## src/rtl/aes_ctrl_pkg.sv

```systemverilog
// Shared types and constants for the AES-128 round sequencer.
package aes_ctrl_pkg;

    // Sequencer FSM states.
    typedef enum logic [1:0] {
        StIdle = 2'd0,
        StRun  = 2'd1,
        StDone = 2'd2
    } aes_fsm_e;

    localparam int unsigned NB_ROUNDS = 10;
    localparam int unsigned CNT_W     = 4;

    // Round counter value during the final round.
    localparam logic [CNT_W-1:0] LAST_CNT = CNT_W'(NB_ROUNDS);

    localparam logic [7:0] RCON_INIT = 8'h01;
    localparam logic [7:0] RCON_POLY = 8'h1B;

    // Multiply by x in GF(2^8) modulo the AES polynomial.
    function automatic logic [7:0] xtime(input logic [7:0] b);
        return {b[6:0], 1'b0} ^ (b[7] ? RCON_POLY : 8'h00);
    endfunction

endpackage

```

## src/rtl/aes_round_seq_if.sv

```systemverilog
// Handshake and round-datapath signals of the AES round sequencer.
// The slave side is the sequencer; the master side is its environment
// (block producer/consumer plus the external round datapath).
interface aes_round_seq_if ();

    // Input handshake
    logic         in_valid;
    logic         in_ready;
    logic [127:0] in_pt;
    logic [127:0] in_key;

    // Output handshake
    logic         out_valid;
    logic         out_ready;
    logic [127:0] out_ct;

    // Round datapath link
    logic [127:0] rnd_state_in;
    logic [127:0] rnd_key_in;
    logic [7:0]   rnd_rcon;
    logic         rnd_last;
    logic [127:0] rnd_state_out;
    logic [127:0] rnd_key_out;

    modport master (
        output in_valid,
        output in_pt,
        output in_key,
        output out_ready,
        output rnd_state_out,
        output rnd_key_out,
        input  in_ready,
        input  out_valid,
        input  out_ct,
        input  rnd_state_in,
        input  rnd_key_in,
        input  rnd_rcon,
        input  rnd_last
    );

    modport slave (
        input  in_valid,
        input  in_pt,
        input  in_key,
        input  out_ready,
        input  rnd_state_out,
        input  rnd_key_out,
        output in_ready,
        output out_valid,
        output out_ct,
        output rnd_state_in,
        output rnd_key_in,
        output rnd_rcon,
        output rnd_last
    );

endinterface

```

## src/rtl/aes_rcon_gen.sv

```systemverilog
// Round-constant register: loads the first RCON when a block is accepted
// and advances by xtime once per non-final round.
module aes_rcon_gen
    import aes_ctrl_pkg::*;
(
    input  logic       clk,
    input  logic       rst,
    input  logic       load,
    input  logic       step,
    output logic [7:0] rcon
);

    logic [7:0] rcon_q;
    logic [7:0] rcon_d;

    // Next RCON: load wins over step.
    always_comb begin
        rcon_d = rcon_q;
        if (load) begin
            rcon_d = RCON_INIT;
        end else if (step) begin
            rcon_d = xtime(rcon_q);
        end
    end

    // RCON register with synchronous reset.
    always_ff @(posedge clk) begin
        if (rst) begin
            rcon_q <= RCON_INIT;
        end else begin
            rcon_q <= rcon_d;
        end
    end

    assign rcon = rcon_q;

endmodule

```

## src/rtl/aes_round_seq.sv

```systemverilog
// AES-128 round sequencer. Accepts a plaintext/key pair, iterates the
// external round datapath ten times, applies the final AddRoundKey and
// holds the ciphertext until the consumer takes it. One block in flight.
module aes_round_seq
    import aes_ctrl_pkg::*;
(
    input  logic           clk,
    input  logic           rst,
    aes_round_seq_if.slave bus
);

    aes_fsm_e         fsm_q;
    aes_fsm_e         fsm_d;
    logic [127:0]     state_q;
    logic [127:0]     state_d;
    logic [127:0]     key_q;
    logic [127:0]     key_d;
    logic [CNT_W-1:0] cnt_q;
    logic [CNT_W-1:0] cnt_d;

    logic             rcon_load;
    logic             rcon_step;
    logic [7:0]       rcon;
    logic             is_last;

    assign is_last = (cnt_q == LAST_CNT);

    aes_rcon_gen u_rcon_gen (
        .clk  (clk),
        .rst  (rst),
        .load (rcon_load),
        .step (rcon_step),
        .rcon (rcon)
    );

    // Next-state and output decode; every output defaults to its idle/zero value.
    always_comb begin
        fsm_d            = fsm_q;
        state_d          = state_q;
        key_d            = key_q;
        cnt_d            = cnt_q;
        rcon_load        = 1'b0;
        rcon_step        = 1'b0;

        bus.in_ready     = 1'b0;
        bus.out_valid    = 1'b0;
        bus.out_ct       = '0;
        bus.rnd_state_in = '0;
        bus.rnd_key_in   = '0;
        bus.rnd_rcon     = '0;
        bus.rnd_last     = 1'b0;

        unique case (fsm_q)
            StIdle: begin
                bus.in_ready = 1'b1;
                if (bus.in_valid) begin
                    state_d   = bus.in_pt;
                    key_d     = bus.in_key;
                    cnt_d     = CNT_W'(1);
                    rcon_load = 1'b1;
                    fsm_d     = StRun;
                end
            end

            StRun: begin
                bus.rnd_state_in = state_q;
                bus.rnd_key_in   = key_q;
                bus.rnd_rcon     = rcon;
                bus.rnd_last     = is_last;
                if (is_last) begin
                    // Final AddRoundKey with the last round key.
                    state_d = bus.rnd_state_out ^ bus.rnd_key_out;
                    fsm_d   = StDone;
                end else begin
                    state_d   = bus.rnd_state_out;
                    key_d     = bus.rnd_key_out;
                    rcon_step = 1'b1;
                    cnt_d     = cnt_q + CNT_W'(1);
                end
            end

            StDone: begin
                bus.out_valid = 1'b1;
                bus.out_ct    = state_q;
                if (bus.out_ready) begin
                    cnt_d = '0;
                    fsm_d = StIdle;
                end
            end

            default: begin
                fsm_d = StIdle;
            end
        endcase
    end

    // State registers with synchronous reset; reset also aborts a block in flight.
    always_ff @(posedge clk) begin
        if (rst) begin
            fsm_q   <= StIdle;
            state_q <= '0;
            key_q   <= '0;
            cnt_q   <= '0;
        end else begin
            fsm_q   <= fsm_d;
            state_q <= state_d;
            key_q   <= key_d;
            cnt_q   <= cnt_d;
        end
    end

    // Ciphertext must hold while the consumer stalls.
    a_ct_hold: assert property (@(posedge clk) disable iff (rst)
        (bus.out_valid && !bus.out_ready) |=> (bus.out_valid && $stable(bus.out_ct)));

    // Accepting and presenting never overlap.
    a_no_overlap: assert property (@(posedge clk) disable iff (rst)
        !(bus.in_ready && bus.out_valid));

    // The final-round flag only appears while rounds are running.
    a_last_in_run: assert property (@(posedge clk) disable iff (rst)
        bus.rnd_last |-> (!bus.in_ready && !bus.out_valid));

endmodule

```

## src/flat_wrapper.sv

```systemverilog
// flat-port wrapper written by rule: the top's interface ports become plain ports
module aes_round_seq_flat import aes_ctrl_pkg::*;
  (clk, rst, bus_in_valid, bus_in_pt, bus_in_key, bus_out_ready, bus_rnd_state_out, bus_rnd_key_out, bus_in_ready, bus_out_valid, bus_out_ct, bus_rnd_state_in, bus_rnd_key_in, bus_rnd_rcon, bus_rnd_last);
  aes_round_seq_if bus_i ();
  input  logic clk;
  input  logic rst;
  input wire logic [$bits(bus_i.in_valid)-1:0] bus_in_valid;
  input wire logic [$bits(bus_i.in_pt)-1:0] bus_in_pt;
  input wire logic [$bits(bus_i.in_key)-1:0] bus_in_key;
  input wire logic [$bits(bus_i.out_ready)-1:0] bus_out_ready;
  input wire logic [$bits(bus_i.rnd_state_out)-1:0] bus_rnd_state_out;
  input wire logic [$bits(bus_i.rnd_key_out)-1:0] bus_rnd_key_out;
  output wire logic [$bits(bus_i.in_ready)-1:0] bus_in_ready;
  output wire logic [$bits(bus_i.out_valid)-1:0] bus_out_valid;
  output wire logic [$bits(bus_i.out_ct)-1:0] bus_out_ct;
  output wire logic [$bits(bus_i.rnd_state_in)-1:0] bus_rnd_state_in;
  output wire logic [$bits(bus_i.rnd_key_in)-1:0] bus_rnd_key_in;
  output wire logic [$bits(bus_i.rnd_rcon)-1:0] bus_rnd_rcon;
  output wire logic [$bits(bus_i.rnd_last)-1:0] bus_rnd_last;
  assign bus_i.in_valid = bus_in_valid;
  assign bus_i.in_pt = bus_in_pt;
  assign bus_i.in_key = bus_in_key;
  assign bus_i.out_ready = bus_out_ready;
  assign bus_i.rnd_state_out = bus_rnd_state_out;
  assign bus_i.rnd_key_out = bus_rnd_key_out;
  assign bus_in_ready = bus_i.in_ready;
  assign bus_out_valid = bus_i.out_valid;
  assign bus_out_ct = bus_i.out_ct;
  assign bus_rnd_state_in = bus_i.rnd_state_in;
  assign bus_rnd_key_in = bus_i.rnd_key_in;
  assign bus_rnd_rcon = bus_i.rnd_rcon;
  assign bus_rnd_last = bus_i.rnd_last;
  aes_round_seq u_core (.clk(clk), .rst(rst), .bus(bus_i));
endmodule
```

## config.mk

```make
export PLATFORM = asap7
export DESIGN_NAME = aes_round_seq_flat
export DESIGN_NICKNAME = d
export VERILOG_FILES = /design/src/rtl/aes_ctrl_pkg.sv /design/src/rtl/aes_round_seq_if.sv /design/src/rtl/aes_rcon_gen.sv /design/src/rtl/aes_round_seq.sv /design/src/flat_wrapper.sv
export SDC_FILE = /design/constraint.sdc
export NUM_CORES = 1
export LEC_CHECK = 0
export BUFFER_PORTS_ARGS = -buffer_cell BUFx2_ASAP7_75t_R
export CORE_ASPECT_RATIO = 0.7
export CORE_UTILIZATION = 25
export CORNER = BC
export DETAILED_ROUTE_END_ITERATION = 10
export SYNTH_ARGS = -nofsm -noshare
export SYNTH_HDL_FRONTEND = slang
export SYNTH_HIERARCHICAL = 1
export SYNTH_MINIMUM_KEEP_SIZE = 0
export SYNTH_SLANG_ARGS = --single-unit
```

## constraint.sdc

```tcl
# times in ps, capacitances in fF
create_clock -name clk -period 320 [get_ports clk]
set_clock_uncertainty 20 [all_clocks]
set_input_delay 16 -clock clk [delete_from_list [all_inputs] [get_ports clk]]
set_output_delay 16 -clock clk [all_outputs]
set_load 3 [all_outputs]
```

==> key figures, run 1 <==
STA
  – Final Cycle Share: 1.07
  – Hold slack: -6.78 ps
  – # setup viols final: 33
  – Count of final hold-check violations: 16
  – Minimum clock period after layout: 342 ps
  – Setup_tns: -171 ps
  – Setup WS post-layout: -22.4 ps
  – Unrepaired setup endpoints after global routing: yes
  – Final slew viol count: 0
  – Rel. slew slack: 0.105
  – Max Fclk: 2.92 GHz
  – Least-Margin Pin Slew: 286 ps

Setup path
  – Startpoint Class: register
  – Max incr delay on CP: 74 ps
  – Crit Path Class: register to register
  – Crit path cell chain: BUFx6f -> BUFx3 -> BUFx6f -> OA211x2 -> BUFx2 -> AOI221x1 -> BUFx2 -> BUFx2 -> BUFx2
  – Reg2Reg Capture Point: u_core/state_q[120]
  – R2R setup slack: -22 ps
  – Delay-heaviest family, CP: buffers and inverters
  – Crit path DAT: 380 ps
  – Crit-path slowest cell: OA211x2
  – Worst Path Max Fanout: 74
  – CP endpoint kind: register
  – CP required: 357 ps
  – R2r startpoint: u_core/fsm_q[1]
  – Most frequent cell on the critical path: BUFx2
  – Buffers & Inverters on Critical Path: 7
  – Reg2Reg Depth: 9

Detailed routing
  – Residual DRC: 0
  – DRT M2 WL: 5000 um
  – Final WL: approximately 16000 um
  – WL per Instance: 2.88 um
  – Via Count: 41100
  – Routed wl M3: 7420 um
  – Drt first pass iters: 4
  – Detailed Route Iter0 Violations: just under 900
  – Final antenna-violating net count: 0
  – Via/cell ratio: 7.38
  – DR WL M4: around 2400 um

Yosys
  – Post-Syn Instances: between 2000 and 3000
  – Post-synthesis cell type count: 31
  – Syn avg cell area: 0.115 um^2
  – Simple-gate share of the synthesized area: 0.259
  – Register area share after synthesis: 0.239
  – Largest cells by area after synthesis: DFFHQNx1 24%, NOR2x1 10%, OA211x2 9.4%, AOI221x1 8.0%, OR4x1 8.0%
  – FF+latch count, synth: 270
  – Main combinational cell family by area after synthesis: compound AO/OA/AOI/OAI gates
  – YS warnings: 34
  – Cell Area, Synth: around 330 um^2
  – Post-synth top area share: 0.239
  – Area share of fa/ha/maj cells after synthesis: 0
  – Area leader, netlist: DFFHQNx1
  – Post-synthesis compound-gate area fraction: 0.366
  – XOR/XNOR Fraction of Synth Area: 0.00213
  – Mapped Nets: ~3400

Power and ir drop
  – P per Cell Area: 9310 mW/mm^2
  – Comb pwr share: 0.400
  – Seq pwr share: 0.329
  – Psw: 1.58 mW
  – Int Power: 3.32 mW
  – Leak: 315 nW
  – Total power: around 5 mW
  – Max IR drop VDD: about 8.2 mV
  – Clock share of power: 0.271
  – Switching portion of total power: 0.322

Placement
  – Area after DPL: 390 um^2
  – Global placer's final weighted congestion: approximately 0.6
  – Post-DP HPWL: about 11000 um
  – I/O Buffers: 910
  – Post-placement cell count: about 3800
  – Setup Slack @ Placement: 48.3 ps

Clock network
  – Maximum root-to-sink buffer count: 3
  – CTS tree: built
  – CTS root buf: BUFx16f
  – Clock insertion delay at the later pin of the skew report: 63 ps
  – CTS sink cnt: 270
  – CTS Buf Count: 17
  – Clock Pin Slew Worst Setup and Hold Paths: 15 ps
  – H-tree levels: 1

Layout
  – Post-layout nets: 5789
  – Final Non-Filler Cells: 5564
  – Area added between synthesis and finish: 59.7%
  – # diodes: 0
  – Post-layout util: 0.401
  – Share of cells above drive strength 1: 0.601
  – Final instance area: 526 um^2

Worst hold path
  – Endpoint, Worst Hold: u_core/state_q[54]
  – Path category of the worst min-delay check: input pin to register
  – Hold path depth: 6
  – Worst hold start: bus_rnd_state_out[54]

Job
  – Max-cap viol count: 0

Floorplan
  – # IOs: between 900 and 1000
  – Die width: 45.4 um
  – Die height: 32.4 um
  – Die Footprint: 0.00147 mm^2
  – Core area: 0.00131 mm^2
  – Starting Density: 0.251
  – FP Rows: between 100 and 150

Run status
  – Outcome: finished, violations left
  – Failing checks: negative hold slack, negative setup slack

Global routing
  – First-pass GRT wire length: 20500 um
  – GRT Total Usage: 0.114
  – Grt ovf: 0
  – Vias in the first global route: 32600
  – Largest net degree at the start of global routing: 132
[power by group through the flow]
stage / registers [mW] / clock network, mW / logic (mW)
floorplan: 1.60 / 0 / 0.990
global placement: 1.64 / 0 / 1.33
detailed placement: 1.64 / 0 / 1.34
CTS: 1.60 / 1.33 / 1.61
global route: 1.61 / 1.37 / 2.03
finish: 1.61 / 1.33 / 1.96
[area by class of cell]
type,instances,area (um^2)
Clock buffer,26,8.53
Multi-Input combinational cell,1854,207
Clock inverter,3,0.744
Tap cell,281,8.19
Sequential cell,270,78.8
Fill cell,6011,784
Timing Repair Buffer,2729,205
Inverter,401,17.7
[cell usage in the layout, fill, tap and decap left out, types with 2 or more instances in the layout]
master,count
INVx1,397
BUFx4f,9
OR3x1,131
BUFx6f,41
AOI221x1,129
AOI211x1,129
BUFx12f,2
DFFHQNx1,268
BUFx24,16
NOR2x1,386
BUFx10,3
AOI21x1,129
AO21x1,130
OA211x2,265
OR4x1,257
BUFx16f,6
OAI21x1,2
AND2x2,5
DFFHQNx3,2
BUFx3,74
AND3x1,136
BUFx2,2600
INVx2,2
NAND2x2,3
BUFx4,2
OA21x2,131
NAND2x1,8
XNOR2x1,4
[layer usage]
metal | part of all wire | vias to the layer above | global-route usage
M7 | 0 | - | 0
M6 | 0 | 0 | 0.00134
M5 | 0.077 | 0 | 0.0542
M4 | 0.15 | 989 | 0.0554
M3 | 0.46 | 3922 | 0.209
M2 | 0.31 | 21100 | 0.242
M1 | - | 15000 | -
[worst min-delay path, delay by kind of cell]
family	cells	cell delay (ps)
buffers and inverters	3	38
AOI/OAI and AO/OA	2	23
and+or+nand+nor	1	11
[state kept, by name, summed over array words and instances (netlist names)]
name                    count
u_core/u_rcon_gen/rcon      8
u_core/fsm_q                2
u_core/key_q              128
u_core/cnt_q                4
u_core/state_q            128
[worst max path at each step]
stage	startpoint	endpoint	slack, ps	depth (start not counted)
after CTS	u_core/cnt_q[1]	bus_rnd_last	0.5	5
after detailed placement	u_core/fsm_q[0]	u_core/state_q[27]	48	4
final	u_core/fsm_q[1]	u_core/state_q[120]	-22	9
after global routing	u_core/fsm_q[0]	u_core/state_q[61]	-14	8
after global placement	u_core/fsm_q[0]	u_core/key_q[26]	11	5
after floorplan	u_core/cnt_q[2]	u_core/u_rcon_gen/rcon[2]	88	8
[Yosys cell counts, drive strengths merged]
cell type and n:
OR4 258, AO21 131, NAND2 11, DFFHQN 270, AOI221 129, AO221 1, OAI21 2, XNOR2 4
OR2 1, NOR2 386, INV 401, OR3 131, AND2 6, AOI22 1, OA21 131, AND4 1
AOI21 129, OA211 265, BUF 344, AND3 136, AOI211 129, AO22 1
[kinds of logic after synthesis]
family                    count (synthesis)
xor gates and xnor gates                  4
DFF                                     270
AOI/OAI and AO/OA                       919
and+or+nand+nor                         930
buffers and inverters                   745
[repair_timing]
action / 4_1_cts / 5_1_grt
resized for setup: 1 / 23
hold endpoints to repair: 263 / 258
pin swaps: 2 / 17
gates cloned: 0 / 3
setup buffers: 7 / 7
hold buffers: 776 / 928
endpoints found under the setup margin: 243 / 163
Power figures use the tool's default switching activity.
==> run 2, diff against run 1 <==
BUFFER_PORTS_ARGS = not set   (was -buffer_cell BUFx2_ASAP7_75t_R)
CORE_MARGIN = 0.75   (was not set)
DONT_BUFFER_PORTS = 1   (was not set)
==> run 2 against run 1 <==
The run ends with negative hold slack, max-slew violations, negative setup slack unresolved. Setup slack improved by 16 ps. Critical path type unchanged. Global-route usage down 0.25 points. Non-clock buffer count down 1287. Utilization decreased by 6.6 points. Clock-buffer cell count down 2. Final cell count is 23% lower. Critical path depth is 1 higher.
==> key figures, run 2 (synthesis results as in run 1) <==
Power and ir drop
  – P per Cell Area: 10500 mW/mm^2 (was 9310 mW/mm^2)
  – Seq pwr share: 0.352 (was 0.329)
  – Comb pwr share: 0.360 (was 0.400)
  – Total power: 4.62 mW (was 4.90 mW)
  – Int Power: 3.11 mW (was 3.32 mW)
  – Switching portion of total power: 0.326 (was 0.322)
  – Leak: 256 nW (was 315 nW)
  – Clock share of power: 0.288 (was 0.271)
  – Psw: 1.51 mW (was 1.58 mW)
  – Max IR drop VDD: 7.77 mV (was 8.18 mV)

Layout
  – Commonest non-fill, non-tap cells in the layout: 1308 x BUFx2, 397 x INVx1, 274 x NOR2x1 (was 2600 x BUFx2, 397 x INVx1, 386 x NOR2x1)
  – Share of cells above drive strength 1: 0.500 (was 0.601)
  – Final instance area: 440 um^2 (was 526 um^2)
  – # diodes: 0 (unchanged)
  – Post-layout nets: 4502 (was 5789)
  – Area added between synthesis and finish: 33.5% (was 59.7%)
  – Commonest non-fill, non-tap cell in the layout: BUFx2 (unchanged)

Detailed routing
  – Residual DRC: 0 (unchanged)
  – Drt first pass iters: 4 (unchanged)
  – Final WL: 15000 um (was 16000 um)
  – Detailed Route Iter0 Violations: 955 (was 892)
  – Via Count: 35500 (was 41100)
  – DR WL M4: 2520 um (was 2360 um)
  – WL per Instance: 3.51 um (was 2.88 um)
  – DRT M2 WL: 4490 um (was 5000 um)
  – Final antenna-violating net count: 0 (unchanged)
  – Routed wl M3: 6680 um (was 7420 um)
  – Via/cell ratio: 8.29 (was 7.38)

Setup path
  – Crit Path Class: register to register (unchanged)
  – Startpoint Class: register (unchanged)
  – R2r startpoint: u_core/fsm_q[1] (unchanged)
  – CP endpoint kind: register (unchanged)
  – Worst Path Max Fanout: 73 (was 74)
  – Critical Path Source: u_core/fsm_q[1] (unchanged)
  – CP required: 358 ps (was 357 ps)
  – Crit path DAT: 364 ps (was 380 ps)

Clock network
  – CTS sink cnt: 270 (unchanged)
  – CTS tree: built (unchanged)
  – Clock Pin Slew Worst Setup and Hold Paths: 14 ps (was 15 ps)
  – Maximum root-to-sink buffer count: 3 (unchanged)
  – H-tree levels: 1 (unchanged)
  – CTS Buf Count: 17 (unchanged)
  – Clock insertion delay at the later pin of the skew report: 64 ps (was 63 ps)
  – CTS root buf: BUFx16f (unchanged)

Global routing
  – Grt ovf: 0 (unchanged)
  – GRT Total Usage: 0.111 (was 0.114)
  – Largest net degree at the start of global routing: 132 (unchanged)
  – Vias in the first global route: 28000 (was 32600)
  – First-pass GRT wire length: 19000 um (was 20500 um)

Floorplan
  – Die width: 44.9 um (was 45.4 um)
  – Die Footprint: 0.00143 mm^2 (was 0.00147 mm^2)
  – Core area: 0.00131 mm^2 (about the same)
  – # IOs: 911 (unchanged)
  – FP Rows: 112 (unchanged)
  – Starting Density: 0.251 (about the same)
  – Die height: 31.9 um (was 32.4 um)

Placement
  – Setup Slack @ Placement: 43.0 ps (was 48.3 ps)
  – Post-DP HPWL: 10400 um (was 10900 um)
  – I/O Buffers: 0 (was 910)
  – Area after DPL: 323 um^2 (was 390 um^2)
  – Global placer's final weighted congestion: 0.647 (was 0.611)

Run status
  – Failing checks: negative hold slack, max-slew violations, negative setup slack (was negative hold slack, negative setup slack)
  – Outcome: finished, violations left (unchanged)

STA
  – Final slew viol count: 8 (was 0)
  – # setup viols final: 15 (was 33)
  – Final Cycle Share: 1.02 (was 1.07)
  – Rel. slew slack: -0.0171 (was 0.105)
  – Max Fclk: 3.06 GHz (was 2.92 GHz)
  – Setup WS post-layout: -6.63 ps (was -22.4 ps)
  – Hold slack: -46.7 ps (was -6.78 ps)
  – Least-Margin Pin Slew: 325 ps (was 286 ps)
  – Count of final hold-check violations: 191 (was 16)
  – Minimum clock period after layout: 327 ps (was 342 ps)
  – Setup_tns: -33.1 ps (was -171 ps)
  – Unrepaired setup endpoints after global routing: yes (unchanged)

Job
  – Max-cap viol count: 0 (unchanged)

Worst hold path
  – Path category of the worst min-delay check: input pin to register (unchanged)
  – Worst hold start: bus_in_key[66] (was bus_rnd_state_out[54])
## run 2: cell count changes in the layout (fill, tap and decap cells not counted), sizes merged
| cell | before | now |
|---|---|---|
| AND4 | 2 | 1 |
| INV | 402 | 405 |
| BUF | 2755 | 1466 |
| CKINVDC | 2 | 1 |
## run 2: power groups by stage
stage,clock [mW],sequential [mW],combinational [mW]
3_5_place_dp,0,1.64,1.05
4_1_cts,1.34,1.60,1.31
5_1_grt,1.37,1.63,1.72
2_1_floorplan,0,1.60,0.990
6_report,1.33,1.63,1.66
3_3_place_gp,0,1.64,1.05
## run 2: area by class of cell
type	count	area [um^2]
fillers	5645	872
multi-input cells	1853	213
repair buffers	1442	113
flip-flops and latches	270	78.8
inverters	401	17.8
clock buffers	24	8.49
well taps	281	8.19
clock inverters	4	0.612
repair inverters	1	0.0875
## run 2: metrics by stage
stage	cells	util
after global routing	4276	0.335
after CTS	3549	0.289
final	4276	0.335
after floorplan	2868	-
after global placement	2914	0.246
after detailed placement	2914	0.246
## run 2: routing by layer
| layer | up-vias | GRT usage | share of wire |
|---|---|---|---|
| M2 | 18300 | 0.232 | 0.30 |
| M3 | 3656 | 0.196 | 0.45 |
| M4 | 986 | 0.0641 | 0.17 |
| M5 | 22 | 0.0569 | 0.084 |
| M1 | 12500 | - | - |
| M7 | - | 0 | 0 |
| M6 | 12 | 0.00511 | 0.0035 |
## run 2: timing repair
item,in CTS,in global routing
resized for setup,45,120
pin swaps,3,5
endpoints found under the setup margin,209,217
hold endpoints to repair,270,270
hold buffers,592,714
setup buffers,11,4
cloned,4,7
## run 2: path summary, 6_finish.rpt
check	endpoint	slack, ps	cells after the start
max	u_core/key_q[8]	-7	10
min reg2reg	u_core/state_q[38]	31	1
max reg2reg	u_core/key_q[8]	-7	10
min	u_core/key_q[66]	-47	3
## run 2: worst max-delay path: stages, from the launching register on
cell      delay, ps
DFFHQNx3         50
BUFx3            23
BUFx6f           20
AND3x1           40
BUFx2            15
AOI21x1           6
BUFx2            16
BUFx2            13
BUFx2            13
AOI211x1         10
BUFx2            17
